Note: the PDK is modified. The flow below ran on ASAP7 with modified .lib files, in which the cells' delays, pin capacitances and power were randomly rescaled. The results are therefore not those of the original ASAP7. The other PDK files (.lef, .gds, wire RC) are unchanged.

<file path="src/rtl/ad7760_bus_sched_if.sv">
// Signal bundle between the AD7760 bus scheduler and its neighbours:
// pad-side bus, configuration requester and sample FIFO write port.
interface ad7760_bus_sched_if;
  logic        drdy_n;
  logic        rd_en;
  logic        cfg_req;
  logic [15:0] cfg_addr;
  logic [15:0] cfg_data;
  logic        cfg_busy;
  logic        cfg_ack;
  logic        fifo_full;
  logic [15:0] bus_in;
  logic [15:0] bus_out;
  logic        bus_oe;
  logic        cs_n;
  logic        r_n_w;
  logic [31:0] smp_data;
  logic        smp_valid;
  logic [7:0]  ovr_cnt;

  modport master (
    input  drdy_n, rd_en, cfg_req, cfg_addr, cfg_data, fifo_full, bus_in,
    output cfg_busy, cfg_ack, bus_out, bus_oe, cs_n, r_n_w, smp_data, smp_valid, ovr_cnt
  );

  modport slave (
    output drdy_n, rd_en, cfg_req, cfg_addr, cfg_data, fifo_full, bus_in,
    input  cfg_busy, cfg_ack, bus_out, bus_oe, cs_n, r_n_w, smp_data, smp_valid, ovr_cnt
  );
endinterface

</file>
<file path="src/rtl/ad7760_bus_sched.sv">
// Time-shares the AD7760 parallel bus between two-word register writes and
// DRDY-triggered two-word sample reads; counts samples that could not be delivered.
module ad7760_bus_sched #(
  parameter int WR_CS_CYCLES  = 8,
  parameter int WR_GAP_CYCLES = 8,
  parameter int RD_CS_CYCLES  = 2
) (
  input  logic               mclk,
  input  logic               i_rest,
  ad7760_bus_sched_if.master bus
);

  localparam int WR_MAX  = (WR_CS_CYCLES > WR_GAP_CYCLES) ? WR_CS_CYCLES : WR_GAP_CYCLES;
  localparam int CNT_MAX = (WR_MAX > RD_CS_CYCLES) ? WR_MAX : RD_CS_CYCLES;
  localparam int CNT_W   = (CNT_MAX > 1) ? $clog2(CNT_MAX) : 1;
  localparam logic [CNT_W-1:0] WR_CS_LAST  = CNT_W'(WR_CS_CYCLES - 1);
  localparam logic [CNT_W-1:0] WR_GAP_LAST = CNT_W'(WR_GAP_CYCLES - 1);
  localparam logic [CNT_W-1:0] RD_CS_LAST  = CNT_W'(RD_CS_CYCLES - 1);

  typedef enum logic [3:0] {
    IDLE, WR_ADR, WR_ADR_GAP, WR_VAL, WR_VAL_GAP, WR_DONE,
    RD_MSW, RD_GAP, RD_LSW, RD_DONE
  } state_t;

  state_t           state, state_nxt;
  logic [CNT_W-1:0] cnt;
  logic             cnt_last;
  logic             drdy_p0, drdy_p1, drdy_p2;
  logic             drdy_fall, drdy_pend;
  logic             start_rd, cfg_take, ovr_drdy, ovr_fifo;
  logic             cfg_busy;
  logic [7:0]       ovr_cnt;
  logic [31:0]      smp_data;
  logic [15:0]      addr_q, data_q, msw_q;
  logic             cs_n, r_n_w, bus_oe, cfg_ack, smp_valid;
  logic [15:0]      bus_out;

  function automatic logic [7:0] sat_add8(input logic [7:0] acc, input logic [1:0] inc);
    logic [8:0] sum;
    sum = {1'b0, acc} + {7'd0, inc};
    return sum[8] ? 8'hFF : sum[7:0];
  endfunction

  // p0/p1 resynchronise DRDY, p2 holds the previous synchronised level for edge detect
  assign drdy_fall = drdy_p2 & ~drdy_p1;
  assign cfg_take  = bus.cfg_req & ~cfg_busy;
  assign ovr_drdy  = drdy_fall & bus.rd_en & drdy_pend & ~start_rd;
  assign ovr_fifo  = (state == RD_DONE) & bus.fifo_full;

  always_comb begin
    state_nxt = state;
    cnt_last  = 1'b0;
    start_rd  = 1'b0;
    cs_n      = 1'b1;
    r_n_w     = 1'b1;
    bus_oe    = 1'b0;
    bus_out   = 16'h0000;
    cfg_ack   = 1'b0;
    smp_valid = 1'b0;
    case (state)
      IDLE: begin
        // a waiting sample always wins over a waiting register write
        if (bus.rd_en && (drdy_pend || drdy_fall)) begin
          start_rd  = 1'b1;
          state_nxt = RD_MSW;
        end else if (cfg_busy || cfg_take) begin
          state_nxt = WR_ADR;
        end
      end
      WR_ADR: begin
        cs_n = 1'b0; r_n_w = 1'b0; bus_oe = 1'b1; bus_out = addr_q;
        cnt_last = (cnt == WR_CS_LAST);
        if (cnt_last) state_nxt = WR_ADR_GAP;
      end
      WR_ADR_GAP: begin
        r_n_w = 1'b0;
        cnt_last = (cnt == WR_GAP_LAST);
        if (cnt_last) state_nxt = WR_VAL;
      end
      WR_VAL: begin
        cs_n = 1'b0; r_n_w = 1'b0; bus_oe = 1'b1; bus_out = data_q;
        cnt_last = (cnt == WR_CS_LAST);
        if (cnt_last) state_nxt = WR_VAL_GAP;
      end
      WR_VAL_GAP: begin
        r_n_w = 1'b0;
        cnt_last = (cnt == WR_GAP_LAST);
        if (cnt_last) state_nxt = WR_DONE;
      end
      WR_DONE: begin
        cfg_ack   = 1'b1;
        state_nxt = IDLE;
      end
      RD_MSW: begin
        cs_n = 1'b0;
        cnt_last = (cnt == RD_CS_LAST);
        if (cnt_last) state_nxt = RD_GAP;
      end
      RD_GAP: state_nxt = RD_LSW;
      RD_LSW: begin
        cs_n = 1'b0;
        cnt_last = (cnt == RD_CS_LAST);
        if (cnt_last) state_nxt = RD_DONE;
      end
      RD_DONE: begin
        smp_valid = ~bus.fifo_full;
        state_nxt = IDLE;
      end
      default: state_nxt = IDLE;
    endcase
  end

  // control and architecturally visible state
  always_ff @(posedge mclk) begin
    if (i_rest) begin
      state     <= IDLE;
      cnt       <= '0;
      drdy_p0   <= 1'b1;
      drdy_p1   <= 1'b1;
      drdy_p2   <= 1'b1;
      drdy_pend <= 1'b0;
      cfg_busy  <= 1'b0;
      ovr_cnt   <= 8'h00;
      smp_data  <= 32'h0000_0000;
    end else begin
      state   <= state_nxt;
      cnt     <= (state_nxt != state) ? '0 : cnt + 1'b1;
      drdy_p0 <= bus.drdy_n;
      drdy_p1 <= drdy_p0;
      drdy_p2 <= drdy_p1;
      if (!bus.rd_en)
        drdy_pend <= 1'b0;
      else if (start_rd)
        drdy_pend <= drdy_fall & drdy_pend;
      else if (drdy_fall)
        drdy_pend <= 1'b1;
      if (state == WR_DONE)
        cfg_busy <= 1'b0;
      else if (cfg_take)
        cfg_busy <= 1'b1;
      ovr_cnt <= sat_add8(ovr_cnt, {1'b0, ovr_drdy} + {1'b0, ovr_fifo});
      if (state == RD_LSW && cnt_last)
        smp_data <= {msw_q, bus.bus_in};
    end
  end

  // data capture, no reset needed
  always_ff @(posedge mclk) begin
    if (cfg_take) begin
      addr_q <= bus.cfg_addr;
      data_q <= bus.cfg_data;
    end
    if (state == RD_MSW && cnt_last)
      msw_q <= bus.bus_in;
  end

  assign bus.cs_n      = cs_n;
  assign bus.r_n_w     = r_n_w;
  assign bus.bus_oe    = bus_oe;
  assign bus.bus_out   = bus_out;
  assign bus.cfg_ack   = cfg_ack;
  assign bus.cfg_busy  = cfg_busy;
  assign bus.smp_valid = smp_valid;
  assign bus.smp_data  = smp_data;
  assign bus.ovr_cnt   = ovr_cnt;

endmodule
</file>
<file path="src/flat_wrapper.sv">
// flat-port wrapper written by rule: the top's interface ports become plain ports
module ad7760_bus_sched_flat 
#(
  parameter int WR_CS_CYCLES  = 8,
  parameter int WR_GAP_CYCLES = 8,
  parameter int RD_CS_CYCLES  = 2
)
  (mclk, i_rest, bus_drdy_n, bus_rd_en, bus_cfg_req, bus_cfg_addr, bus_cfg_data, bus_fifo_full, bus_bus_in, bus_cfg_busy, bus_cfg_ack, bus_bus_out, bus_bus_oe, bus_cs_n, bus_r_n_w, bus_smp_data, bus_smp_valid, bus_ovr_cnt);
  ad7760_bus_sched_if bus_i ();
  input  logic mclk;
  input  logic i_rest;
  input wire logic [$bits(bus_i.drdy_n)-1:0] bus_drdy_n;
  input wire logic [$bits(bus_i.rd_en)-1:0] bus_rd_en;
  input wire logic [$bits(bus_i.cfg_req)-1:0] bus_cfg_req;
  input wire logic [$bits(bus_i.cfg_addr)-1:0] bus_cfg_addr;
  input wire logic [$bits(bus_i.cfg_data)-1:0] bus_cfg_data;
  input wire logic [$bits(bus_i.fifo_full)-1:0] bus_fifo_full;
  input wire logic [$bits(bus_i.bus_in)-1:0] bus_bus_in;
  output wire logic [$bits(bus_i.cfg_busy)-1:0] bus_cfg_busy;
  output wire logic [$bits(bus_i.cfg_ack)-1:0] bus_cfg_ack;
  output wire logic [$bits(bus_i.bus_out)-1:0] bus_bus_out;
  output wire logic [$bits(bus_i.bus_oe)-1:0] bus_bus_oe;
  output wire logic [$bits(bus_i.cs_n)-1:0] bus_cs_n;
  output wire logic [$bits(bus_i.r_n_w)-1:0] bus_r_n_w;
  output wire logic [$bits(bus_i.smp_data)-1:0] bus_smp_data;
  output wire logic [$bits(bus_i.smp_valid)-1:0] bus_smp_valid;
  output wire logic [$bits(bus_i.ovr_cnt)-1:0] bus_ovr_cnt;
  assign bus_i.drdy_n = bus_drdy_n;
  assign bus_i.rd_en = bus_rd_en;
  assign bus_i.cfg_req = bus_cfg_req;
  assign bus_i.cfg_addr = bus_cfg_addr;
  assign bus_i.cfg_data = bus_cfg_data;
  assign bus_i.fifo_full = bus_fifo_full;
  assign bus_i.bus_in = bus_bus_in;
  assign bus_cfg_busy = bus_i.cfg_busy;
  assign bus_cfg_ack = bus_i.cfg_ack;
  assign bus_bus_out = bus_i.bus_out;
  assign bus_bus_oe = bus_i.bus_oe;
  assign bus_cs_n = bus_i.cs_n;
  assign bus_r_n_w = bus_i.r_n_w;
  assign bus_smp_data = bus_i.smp_data;
  assign bus_smp_valid = bus_i.smp_valid;
  assign bus_ovr_cnt = bus_i.ovr_cnt;
  ad7760_bus_sched #(.WR_CS_CYCLES(WR_CS_CYCLES), .WR_GAP_CYCLES(WR_GAP_CYCLES), .RD_CS_CYCLES(RD_CS_CYCLES)) u_core (.mclk(mclk), .i_rest(i_rest), .bus(bus_i));
endmodule
</file>
<file path="config.mk">
export PLATFORM = asap7
export DESIGN_NAME = ad7760_bus_sched_flat
export DESIGN_NICKNAME = d
export VERILOG_FILES = /design/src/rtl/ad7760_bus_sched_if.sv /design/src/rtl/ad7760_bus_sched.sv /design/src/flat_wrapper.sv
export SDC_FILE = /design/constraint.sdc
export NUM_CORES = 1
export LEC_CHECK = 0
export BUFFER_PORTS_ARGS = -buffer_cell BUFx2_ASAP7_75t_R
export CELL_PAD_IN_SITES_DETAIL_PLACEMENT = 1
export CELL_PAD_IN_SITES_GLOBAL_PLACEMENT = 2
export CORE_MARGIN = 2.5
export CORE_UTILIZATION = 30
export CORNER = TC
export DETAILED_ROUTE_END_ITERATION = 10
export GPL_TIMING_DRIVEN = 1
export PLACE_DENSITY = 0.71
export RECOVER_POWER = 25
export SYNTH_ARGS = -nofsm -noshare
export SYNTH_HDL_FRONTEND = slang
export SYNTH_SLANG_ARGS = --single-unit
export TC_NLDM_LIB_FILES = /design/modified/asap7sc7p5t_AO_RVT_TT_nldm_211120.lib /design/modified/asap7sc7p5t_INVBUF_RVT_TT_nldm_220122.lib /design/modified/asap7sc7p5t_OA_RVT_TT_nldm_211120.lib /design/modified/asap7sc7p5t_SIMPLE_RVT_TT_nldm_211120.lib /design/modified/asap7sc7p5t_SEQ_RVT_TT_nldm_220123.lib
</file>
<file path="constraint.sdc">
# times in ps, capacitances in fF
create_clock -name mclk -period 410 [get_ports mclk]
set_input_delay 82 -clock mclk [delete_from_list [all_inputs] [get_ports mclk]]
set_output_delay 82 -clock mclk [all_outputs]
set_load 2 [all_outputs]
</file>
<file path="asap7_excerpts/config.mk">
# From asap7/config.mk (excerpt)
# A value set with ?= is a default, which the design's own settings replace.
export DONT_USE_CELLS          = *x1p*_ASAP7* *xp*_ASAP7*
export DONT_USE_CELLS          += SDF* ICG*
export PLACE_DENSITY ?= 0.60
export MIN_ROUTING_LAYER       ?= M2
export MIN_CLK_ROUTING_LAYER   ?= M4
export MAX_ROUTING_LAYER       ?= M7
</file>
<file path="asap7_excerpts/tech.lef">
# From asap7/lef/asap7_tech_1x_201209.lef (excerpt)
LAYER M2
  TYPE ROUTING ;
  DIRECTION HORIZONTAL ;
  WIDTH 0.018 ;
  PITCH 0.045 0.036 ;
END M2
LAYER M3
  TYPE ROUTING ;
  DIRECTION VERTICAL ;
  PITCH 0.036 ;
  WIDTH 0.018 ;
END M3
LAYER M4
  TYPE ROUTING ;
  DIRECTION HORIZONTAL ;
  PITCH 0.048 ;
  WIDTH 0.024 ;
END M4
LAYER M5
  TYPE ROUTING ;
  DIRECTION VERTICAL ;
  PITCH 0.048 ;
  WIDTH 0.024 ;
END M5
LAYER M6
  TYPE ROUTING ;
  DIRECTION HORIZONTAL ;
  PITCH 0.064 ;
  WIDTH 0.032 ;
END M6
LAYER M7
  TYPE ROUTING ;
  DIRECTION VERTICAL ;
  PITCH 0.064 ;
  WIDTH 0.032 ;
  TYPE ROUTING ;
  DIRECTION VERTICAL ;
END M7
# From asap7/lef/asap7sc7p5t_28_R_1x_220121a.lef (excerpt)
SITE asap7sc7p5t
  CLASS CORE ;
  SIZE 0.054 BY 0.270 ;
END asap7sc7p5t
</file>
<file path="asap7_excerpts/setRC.tcl">
# From asap7/setRC.tcl (excerpt)
# kohm/um and fF/um, for estimates until the routed wires are extracted.
set_layer_rc -layer M2 -resistance 4.62311E-02 -capacitance 1.84542E-01
set_layer_rc -layer M3 -resistance 3.63251E-02 -capacitance 1.53955E-01
set_layer_rc -layer M4 -resistance 2.03083E-02 -capacitance 1.89434E-01
set_layer_rc -layer M5 -resistance 1.93005E-02 -capacitance 1.71593E-01
set_layer_rc -layer M6 -resistance 1.18619E-02 -capacitance 1.76146E-01
set_layer_rc -layer M7 -resistance 1.25311E-02 -capacitance 1.47030E-01
set_wire_rc -signal -resistance 3.23151E-02 -capacitance 1.73323E-01
set_wire_rc -clock -resistance 5.13971E-02 -capacitance 1.44549E-01
</file>
<file path="asap7_excerpts/modified/cells.lib">
/* modified .lib: these are not the original PDK's values */
/* An excerpt, not the whole library; the values are the modified ones that the flow read. Cells:
   for some kinds of gate, the type with the most total area after synthesis. Some cells of the
   worst setup path after layout are included. Some of that path's arcs have their delay table, with
   only the index points near the path's slews and loads. Further tables are examples, with their
   first few index points only. Units and nominal conditions, the same in each file, are given once.
   Everything else is left out. */
/* /design/modified/asap7sc7p5t_AO_RVT_TT_nldm_211120.lib (modified) */
library (asap7sc7p5t_AO_RVT_TT_nldm_211120) {
  delay_model : table_lookup;
  capacitive_load_unit (1,ff);
  leakage_power_unit : "1pW";
  time_unit : "1ps";
  voltage_unit : "1V";
  nom_voltage : 0.7;
  lu_table_template (delay_template_7x7_x1) {
    variable_1 : input_net_transition;
    variable_2 : total_output_net_capacitance;
  }
  cell (AO21x1_ASAP7_75t_R) {
    area : 0.08748;
    leakage_power () {
      value : 282.706;
    }
    pin (Y) {
      direction : output;
      function : "(A1 * A2) + (B)";
      timing () {
        related_pin : "A2";
        timing_sense : positive_unate;
        timing_type : combinational;
        cell_fall (delay_template_7x7_x1) {
          index_1 ("5, 10, 20");
          index_2 ("0.72, 1.44, 2.88");
          values ( \
            "14.7415, 17.0943, 21.1737", \
            "15.8503, 18.206, 22.2043", \
            "18.2041, 20.5533, 24.623" \
          );
        }
      }
    }
    pin (A1) {
      direction : input;
      capacitance : 0.500422;
    }
    pin (A2) {
      direction : input;
      capacitance : 0.513018;
    }
    pin (B) {
      direction : input;
      capacitance : 0.513663;
    }
  }
}
/* /design/modified/asap7sc7p5t_INVBUF_RVT_TT_nldm_220122.lib (modified) */
library (asap7sc7p5t_INVBUF_RVT_TT_nldm_211120) {
  lu_table_template (delay_template_7x7_x1) {
    variable_1 : input_net_transition;
    variable_2 : total_output_net_capacitance;
  }
  cell (BUFx2_ASAP7_75t_R) {
    area : 0.0729;
    leakage_power () {
      value : 283.766;
    }
    pin (Y) {
      direction : output;
      function : "A";
    }
    pin (A) {
      direction : input;
      capacitance : 0.507565;
    }
  }
  cell (BUFx3_ASAP7_75t_R) {
    area : 0.08748;
    pin (Y) {
      direction : output;
      function : "A";
      timing () {
        related_pin : "A";
        timing_sense : positive_unate;
        timing_type : combinational;
        cell_rise (delay_template_7x7_x1) {
          index_1 ("20, 40, 80, 160");
          index_2 ("23.04, 46.08, 92.16");
          values ( \
            "45.6168, 73.4103, 128.873", \
            "50.5766, 78.2374, 133.728", \
            "57.1862, 84.9106, 140.446", \
            "66.0779, 93.9002, 149.667" \
          );
        }
      }
    }
    pin (A) {
      direction : input;
      capacitance : 0.59811;
    }
  }
  cell (INVx1_ASAP7_75t_R) {
    area : 0.04374;
    leakage_power () {
      value : 69.576;
    }
    pin (Y) {
      direction : output;
      function : "!A";
      timing () {
        related_pin : "A";
        timing_sense : negative_unate;
        timing_type : combinational;
        cell_fall (delay_template_7x7_x1) {
          index_1 ("80, 160, 320");
          index_2 ("1.44, 2.88, 5.76");
          values ( \
            "14.2307, 19.918, 28.2855", \
            "18.7433, 26.6193, 38.237", \
            "24.2993, 35.1511, 51.197" \
          );
        }
      }
    }
    pin (A) {
      direction : input;
      capacitance : 0.712917;
    }
  }
}
/* /design/modified/asap7sc7p5t_OA_RVT_TT_nldm_211120.lib (modified) */
library (asap7sc7p5t_OA_RVT_TT_nldm_211120) {
  lu_table_template (delay_template_7x7_x1) {
    variable_1 : input_net_transition;
    variable_2 : total_output_net_capacitance;
  }
  power_lut_template (power_template_7x7_x1) {
    variable_1 : input_transition_time;
    variable_2 : total_output_net_capacitance;
  }
  cell (OA211x2_ASAP7_75t_R) {
    area : 0.11664;
    leakage_power () {
      value : 424.635;
    }
    pin (Y) {
      direction : output;
      function : "(A1 * B * C) + (A2 * B * C)";
      timing () {
        related_pin : "A1";
        timing_sense : positive_unate;
        timing_type : combinational;
        cell_rise (delay_template_7x7_x1) {
          index_1 ("5, 10, 20");
          index_2 ("1.44, 2.88, 5.76");
          values ( \
            "16.932, 19.6266, 24.1256", \
            "17.8389, 20.5369, 25.0305", \
            "19.8309, 22.5192, 26.9996" \
          );
        }
      }
      internal_power () {
        related_pin : "C";
        when : "(!A1 * A2 * B)";
        rise_power (power_template_7x7_x1) {
          index_1 ("5, 10, 20");
          index_2 ("1.44, 2.88, 5.76");
          values ( \
            "0.151434, 0.156409, 0.162764", \
            "0.149848, 0.154934, 0.161726", \
            "0.148719, 0.153415, 0.159798" \
          );
        }
      }
    }
    pin (A1) {
      direction : input;
      capacitance : 0.492973;
    }
    pin (A2) {
      direction : input;
      capacitance : 0.522077;
    }
    pin (B) {
      direction : input;
      capacitance : 0.39775;
    }
    pin (C) {
      direction : input;
      capacitance : 0.408499;
    }
  }
}
/* /design/modified/asap7sc7p5t_SIMPLE_RVT_TT_nldm_211120.lib (modified) */
library (asap7sc7p5t_SIMPLE_RVT_TT_nldm_211120) {
  lu_table_template (delay_template_7x7_x1) {
    variable_1 : input_net_transition;
    variable_2 : total_output_net_capacitance;
  }
  power_lut_template (power_template_7x7_x1) {
    variable_1 : input_transition_time;
    variable_2 : total_output_net_capacitance;
  }
  cell (AND3x1_ASAP7_75t_R) {
    area : 0.08748;
    leakage_power () {
      value : 180.36;
    }
    pin (Y) {
      direction : output;
      function : "(A * B * C)";
      timing () {
        related_pin : "A";
        timing_sense : positive_unate;
        timing_type : combinational;
        cell_rise (delay_template_7x7_x1) {
          index_1 ("5, 10");
          index_2 ("0.72, 1.44");
          values ( \
            "16.8655, 19.7779", \
            "17.8632, 20.8121" \
          );
        }
      }
    }
    pin (A) {
      direction : input;
      capacitance : 0.489497;
    }
    pin (B) {
      direction : input;
      capacitance : 0.459002;
    }
    pin (C) {
      direction : input;
      capacitance : 0.458401;
    }
  }
  cell (FAx1_ASAP7_75t_R) {
    area : 0.20412;
    leakage_power () {
      value : 507.132;
    }
    pin (CON) {
      direction : output;
      function : "(!A * !B) + (!A * !CI) + (!B * !CI)";
      timing () {
        related_pin : "A";
        timing_sense : negative_unate;
        timing_type : combinational;
        cell_rise (delay_template_7x7_x1) {
          index_1 ("5, 10");
          index_2 ("0.72, 1.44");
          values ( \
            "13.6005, 17.5902", \
            "14.7334, 18.7611" \
          );
        }
      }
    }
    pin (SN) {
      direction : output;
      function : "(A * B * !CI) + (A * !B * CI) + (!A * B * CI) + (!A * !B * !CI)";
    }
    pin (A) {
      direction : input;
      capacitance : 1.8635;
    }
    pin (B) {
      direction : input;
      capacitance : 2.03664;
    }
    pin (CI) {
      direction : input;
      capacitance : 1.52435;
    }
  }
  cell (NAND2x1_ASAP7_75t_R) {
    area : 0.08748;
    leakage_power () {
      value : 179.734;
    }
    pin (Y) {
      direction : output;
      function : "(!A) + (!B)";
      timing () {
        related_pin : "A";
        timing_sense : negative_unate;
        timing_type : combinational;
        cell_rise (delay_template_7x7_x1) {
          index_1 ("5, 10");
          index_2 ("0.72, 1.44, 2.88");
          values ( \
            "5.60363, 7.2043, 10.3263", \
            "6.52995, 8.18316, 11.2947" \
          );
        }
      }
      internal_power () {
        related_pin : "B";
        rise_power (power_template_7x7_x1) {
          index_1 ("5, 10, 20");
          index_2 ("0.72, 1.44");
          values ( \
            "0.14736, 0.153222", \
            "0.141563, 0.146156", \
            "0.135828, 0.139322" \
          );
        }
      }
    }
    pin (A) {
      direction : input;
      capacitance : 0.831754;
    }
    pin (B) {
      direction : input;
      capacitance : 0.831878;
    }
  }
  cell (NOR2x1_ASAP7_75t_R) {
    area : 0.08748;
    leakage_power () {
      value : 131.3;
    }
    pin (Y) {
      direction : output;
      function : "(!A * !B)";
      timing () {
        related_pin : "A";
        timing_sense : negative_unate;
        timing_type : combinational;
        cell_rise (delay_template_7x7_x1) {
          index_1 ("5, 10");
          index_2 ("0.72, 1.44, 2.88");
          values ( \
            "8.83134, 11.501, 16.7604", \
            "10.2621, 12.9529, 18.2395" \
          );
        }
      }
    }
    pin (A) {
      direction : input;
      capacitance : 1.12152;
    }
    pin (B) {
      direction : input;
      capacitance : 1.13924;
    }
  }
  cell (OR3x1_ASAP7_75t_R) {
    area : 0.08748;
    leakage_power () {
      value : 150.155;
    }
    pin (Y) {
      direction : output;
      function : "(A) + (B) + (C)";
      timing () {
        related_pin : "B";
        timing_sense : positive_unate;
        timing_type : combinational;
        cell_fall (delay_template_7x7_x1) {
          index_1 ("10, 20, 40");
          index_2 ("0.72, 1.44");
          values ( \
            "21.9994, 24.7603", \
            "23.8439, 26.606", \
            "27.2937, 30.0894" \
          );
        }
      }
    }
    pin (A) {
      direction : input;
      capacitance : 0.490952;
    }
    pin (B) {
      direction : input;
      capacitance : 0.459041;
    }
    pin (C) {
      direction : input;
      capacitance : 0.459279;
    }
  }
  cell (XNOR2x2_ASAP7_75t_R) {
    area : 0.16038;
    leakage_power () {
      value : 352.44;
    }
    pin (Y) {
      direction : output;
      function : "(A * B) + (!A * !B)";
      timing () {
        related_pin : "A";
        timing_sense : positive_unate;
        timing_type : combinational;
        when : "B";
        cell_rise (delay_template_7x7_x1) {
          index_1 ("5, 10, 20");
          index_2 ("1.44, 2.88, 5.76");
          values ( \
            "16.7581, 19.5862, 24.4431", \
            "17.6417, 20.4695, 25.3273", \
            "19.3621, 22.1805, 27.0203" \
          );
        }
      }
    }
    pin (A) {
      direction : input;
      capacitance : 0.924022;
    }
    pin (B) {
      direction : input;
      capacitance : 0.893331;
    }
  }
}
/* /design/modified/asap7sc7p5t_SEQ_RVT_TT_nldm_220123.lib (modified) */
library (asap7sc7p5t_SEQ_RVT_TT_nldm_220123) {
  lu_table_template (delay_template_7x7) {
    variable_1 : input_net_transition;
    variable_2 : total_output_net_capacitance;
  }
  power_lut_template (passive_power_template_7x1) {
    variable_1 : input_transition_time;
  }
  cell (DFFHQNx1_ASAP7_75t_R) {
    area : 0.2916;
    leakage_power () {
      value : 415.824;
    }
    pin (QN) {
      direction : output;
      function : "IQN";
      timing () {
        related_pin : "CLK";
        timing_sense : non_unate;
        timing_type : rising_edge;
        cell_rise (delay_template_7x7) {
          index_1 ("10, 20, 40");
          index_2 ("2.88, 5.76");
          values ( \
            "56.5136, 68.7549", \
            "59.5117, 71.754", \
            "64.4877, 76.7261" \
          );
        }
      }
    }
    pin (CLK) {
      direction : input;
      capacitance : 0.474736;
      internal_power () {
        when : "(!D * !QN)";
        fall_power (passive_power_template_7x1) {
          index_1 ("5, 10");
          values ( \
            "0.751726, 0.747231" \
          );
        }
      }
    }
    pin (D) {
      direction : input;
      capacitance : 0.558822;
    }
    ff (IQN,IQNN) {
      clocked_on : "CLK";
      next_state : "!D";
    }
  }
}
</file>
# results with the modified .lib
== Use of the excerpt's cells after synthesis ==
{| class="wikitable"
|+ Cells by type
! library cell !! count !! area (um^2)
|-
| DFFHQNx1 || 100 || 29.160
|-
| OA211x2 || 48 || 5.599
|-
| NAND2x1 || 55 || 4.811
|-
| AO21x1 || 39 || 3.412
|-
| NOR2x1 || 38 || 3.324
|-
| INVx1 || 70 || 3.062
|-
| OR3x1 || 25 || 2.187
|-
| BUFx2 || 24 || 1.750
|-
| BUFx3 || 10 || 0.875
|-
| XNOR2x2 || 5 || 0.802
|-
| AND3x1 || 7 || 0.612
|-
| FAx1 || 1 || 0.204
|-
| types not in the excerpt (15) || 56 || 6.357
|-
| all cells || 478 || 62.155
|}

== Cell delays on the worst setup path of the routed design ==
Extracted parasitics: loads include the wires, and delays are computed at the effective capacitance, not at the whole load.

* Path type: register to output
* Clock arrival at the launching flip-flop: 58.6 ps

{| class="wikitable"
|+ Arcs
! library cell !! pins !! transitions !! wire delay to the input (ps) !! input slew (ps) !! output load (fF) !! arc delay (ps) !! arrival at the output (ps)
|-
| DFFHQNx1 || CLK->QN || rise->rise || 0.0 || 25.7 || 5.04 || 69.9 || 128.5
|-
| BUFx3 || A->Y || rise->rise || 0.4 || 52.5 || 29.36 || 53.8 || 182.7
|-
| INVx1 || A->Y || rise->fall || 4.3 || 91.9 || 2.12 || 17.7 || 204.7
|-
| OR3x1 || B->Y || fall->fall || 0.1 || 21.1 || 0.63 || 23.7 || 228.5
|-
| AO21x1 || A2->Y || fall->fall || 0.1 || 9.2 || 0.70 || 15.6 || 244.2
|-
| BUFx2 || A->Y || fall->fall || 0.0 || 7.5 || 2.91 || 20.2 || 264.4
|}

* Data arrival time: 264.9 ps
* Data required time: 328.0 ps
* Path slack: 63.1 ps

# results with the modified .lib
==> impl_metrics.toml <==
[status]
outcome = "finished, final reports clean"

[cts]
hold_buffers = 0
cts_tree = "done"
cts_max_path_buffers = 2
numCtsBuffers = 9
clockRootBuffer = "BUFx4"
cts_sinks = 100
clk_latency_ps = 59
ctsResizeCount = 0
clk_pin_slew_ps = 28
h-tree-depth = 3
cts_setup_buffers = 0

[synthesis]
yosysUniqueCellTypes = 27
synth_area_um2 = 62.2
ys.flop_type = "DFFHQNx1"
yosysSeqAreaShare_pct = 46.9
ys_ff_latch = 100
synthCells = 478
syn-num-nets = 533
async_flop_share_pct = 0
synth_warnings = 1
avgSynthCellArea_um2 = 0.130

[final_layout]
nets = 628
stdcell_count = 682
mostFrequentLayoutCells = "118 x BUFx2, 100 x DFFHQNx1, 70 x INVx1"
fill_cells = 1203
register_area_um2 = 29.2
drive_gt1_share_pct = 38.2
final_cell_area_um2 = 73.0
multi_input_area_um2 = 27.2
final_common_cell = "BUFx2"
syn2layout_area_growth_pct = 17.5
diodes = 0

[sta]
rsz0062_at_grt = "no"
fin_crit_ps = 347
maxClockFrequency_mhz = 2880
finalSetupViolations = 0
finalHoldViolations = 0
fin_crit_sh_pct = 84.6
worst_pin_slew_ps = 149
relSlewSlack_pct = 53.3
slew_violations = 0
finalClockSkew_ps = 3.96
finalSetupTns_ps = 0

[placed_design]
place_inst = 666
gp_congestion = 0.529
portBuffers = 115
placed_area_um2 = 71.3
hpwl_um = 1120

[routing]
viasPerCell = 6.19
drt_iter0_drc = 69
vias = 4220
post_drt_wl_per_cell_um = 2.15
wl_um = 1470
ant_nets = 0
drt-pass1-iter-count = 4
drc = 0

[min_path]
min_path_cells = 2
min_path_type = "in2reg"
min-delay-start = "bus_cfg_addr[9]"
hold_end = "u_core.addr_q[9]$_DFFE_PP_"

[die]
core-area_um2 = 201
die_width_um = 19.4
dieArea_um2 = 376
io_pins = 116
rows = 52
initial_core_util_pct = 30.9
die_y_um = 19.4

[worst_setup_path]
cp_slowest_cell = "DFFHQNx1"
worst-path-max-fanout = 37
cp.required_ps = 328
worstPathCellList = "BUFx3, INVx1, OR3x1, AO21x1, BUFx2"
r2r_cells = 9
cp-end-kind = "output pin"
timing.rr.end = "u_core.bus.ovr_cnt[0]$_SDFF_PP0_"
rrSetupSlack_ps = 94
crit-reg2reg-launch = "u_core.state[3]$_SDFF_PP0_"
criticalPathCategory = "reg2out"
arrival_ps = 265
crit_path_max_incr_delay_ps = 70
start_kind = "flip-flop"

[global_route]
grt_pass1_vias = 4227
gr-total-overflow = 0
grt_first_pass_wirelength_um = 2280
grt_max_degree = 39
grt_use_total_pct = 4.75

[power]
p_per_area_nw_per_um2 = 9430
leakage_uw = 0.136
total_power_uw = 688
peakVddDrop_uv = 2120

[run]
cap_violations = 0
## state kept, by name, summed over array words and instances, names as in the netlist
register	cells
u_core.bus.smp_data	32
u_core.drdy_p0	1
u_core.cnt	3
u_core.bus.cfg_busy	1
u_core.bus.ovr_cnt	8
u_core.state	4
u_core.addr_q	16
u_core.drdy_p2	1
u_core.msw_q	16
u_core.drdy_p1	1
u_core.data_q	16
u_core.drdy_pend	1
## cells in the mapped netlist (3+ instances only)
cell / count / share of area, %
AND4x1: 4 / 0.66
OR2x2: 5 / 0.70
OR3x1: 25 / 3.5
AO21x1: 39 / 5.5
XNOR2x2: 5 / 1.3
BUFx3: 10 / 1.4
OA211x2: 48 / 9.0
AND3x1: 7 / 0.99
OA21x2: 23 / 3.8
OAI21x1: 3 / 0.56
AOI21x1: 9 / 1.7
DFFHQNx1: 100 / 47
BUFx2: 24 / 2.8
NAND2x1: 55 / 7.7
NOR2x1: 38 / 5.3
INVx1: 70 / 4.9
## cells by family after synthesis
| family | share of synthesized area (%) |
|---|---|
| xor+xnor | 1.55 |
| fa+ha+maj | 0.328 |
| flops | 46.9 |
| compound gates | 22.0 |
| buf+inv | 9.38 |
| simple gates | 19.9 |
## routing by layer
layer	share of wire [%]	wire [um]	vias to the layer above	GRT usage, %
M1	-	-	1753	-
M2	40	580	2213	9.37
M3	39	577	188	7.82
M4	14	209	66	4.07
M5	6.6	96	0	2.45
M6	0	0	0	0
M7	0	0	-	0
## worst max path at each step
stage | start | endpoint | cells after the start
floorplan | u_core.state[1]$_SDFF_PP0_ | u_core.bus.ovr_cnt[0]$_SDFF_PP0_ | 10
global placement | bus_fifo_full | u_core.bus.ovr_cnt[0]$_SDFF_PP0_ | 8
global route | u_core.state[1]$_SDFF_PP0_ | bus_r_n_w | 5
detailed placement | u_core.state[3]$_SDFF_PP0_ | u_core.bus.ovr_cnt[0]$_SDFF_PP0_ | 9
finish | u_core.state[1]$_SDFF_PP0_ | bus_r_n_w | 5
CTS | u_core.state[1]$_SDFF_PP0_ | bus_r_n_w | 5
## where the power goes
group	internal [uW]	total (uW)	switching [uW]
registers	406	420	14.5
logic	40.9	81.2	40.2
clock network	90.2	187	96.6
total	537	688	151
## final cells by class
type	instances	share of cell area, %
timing repair buffer	119	12.0
clock inverter	3	0.280
inverter	70	4.19
clock buffer	13	2.22
tap	104	4.15
sequential	100	39.9
multi-input combinational	273	37.2
## critical path: cells and delay by family, from the launching register on
kind / cells / cell delay (ps)
AO/OA/AOI/OAI: 1 / 16
buffers and inverters: 3 / 92
flip-flops: 1 / 70
AND/OR/NAND/NOR: 1 / 24
## per-stage QoR
step / hold WS (ps) / worst slack (ps) / utilization [%]
final: 33.6 / 63.1 / 36.3
after CTS: 31.2 / 53.7 / 36.4
after global placement: 38.6 / 99.9 / 35.5
after detailed placement: 38.2 / 95.4 / 35.5
after floorplan: 36.7 / 76.1 / -
after global routing: 28.4 / 45.7 / 36.3
No activity file was read; power rests on OpenSTA's default activity.
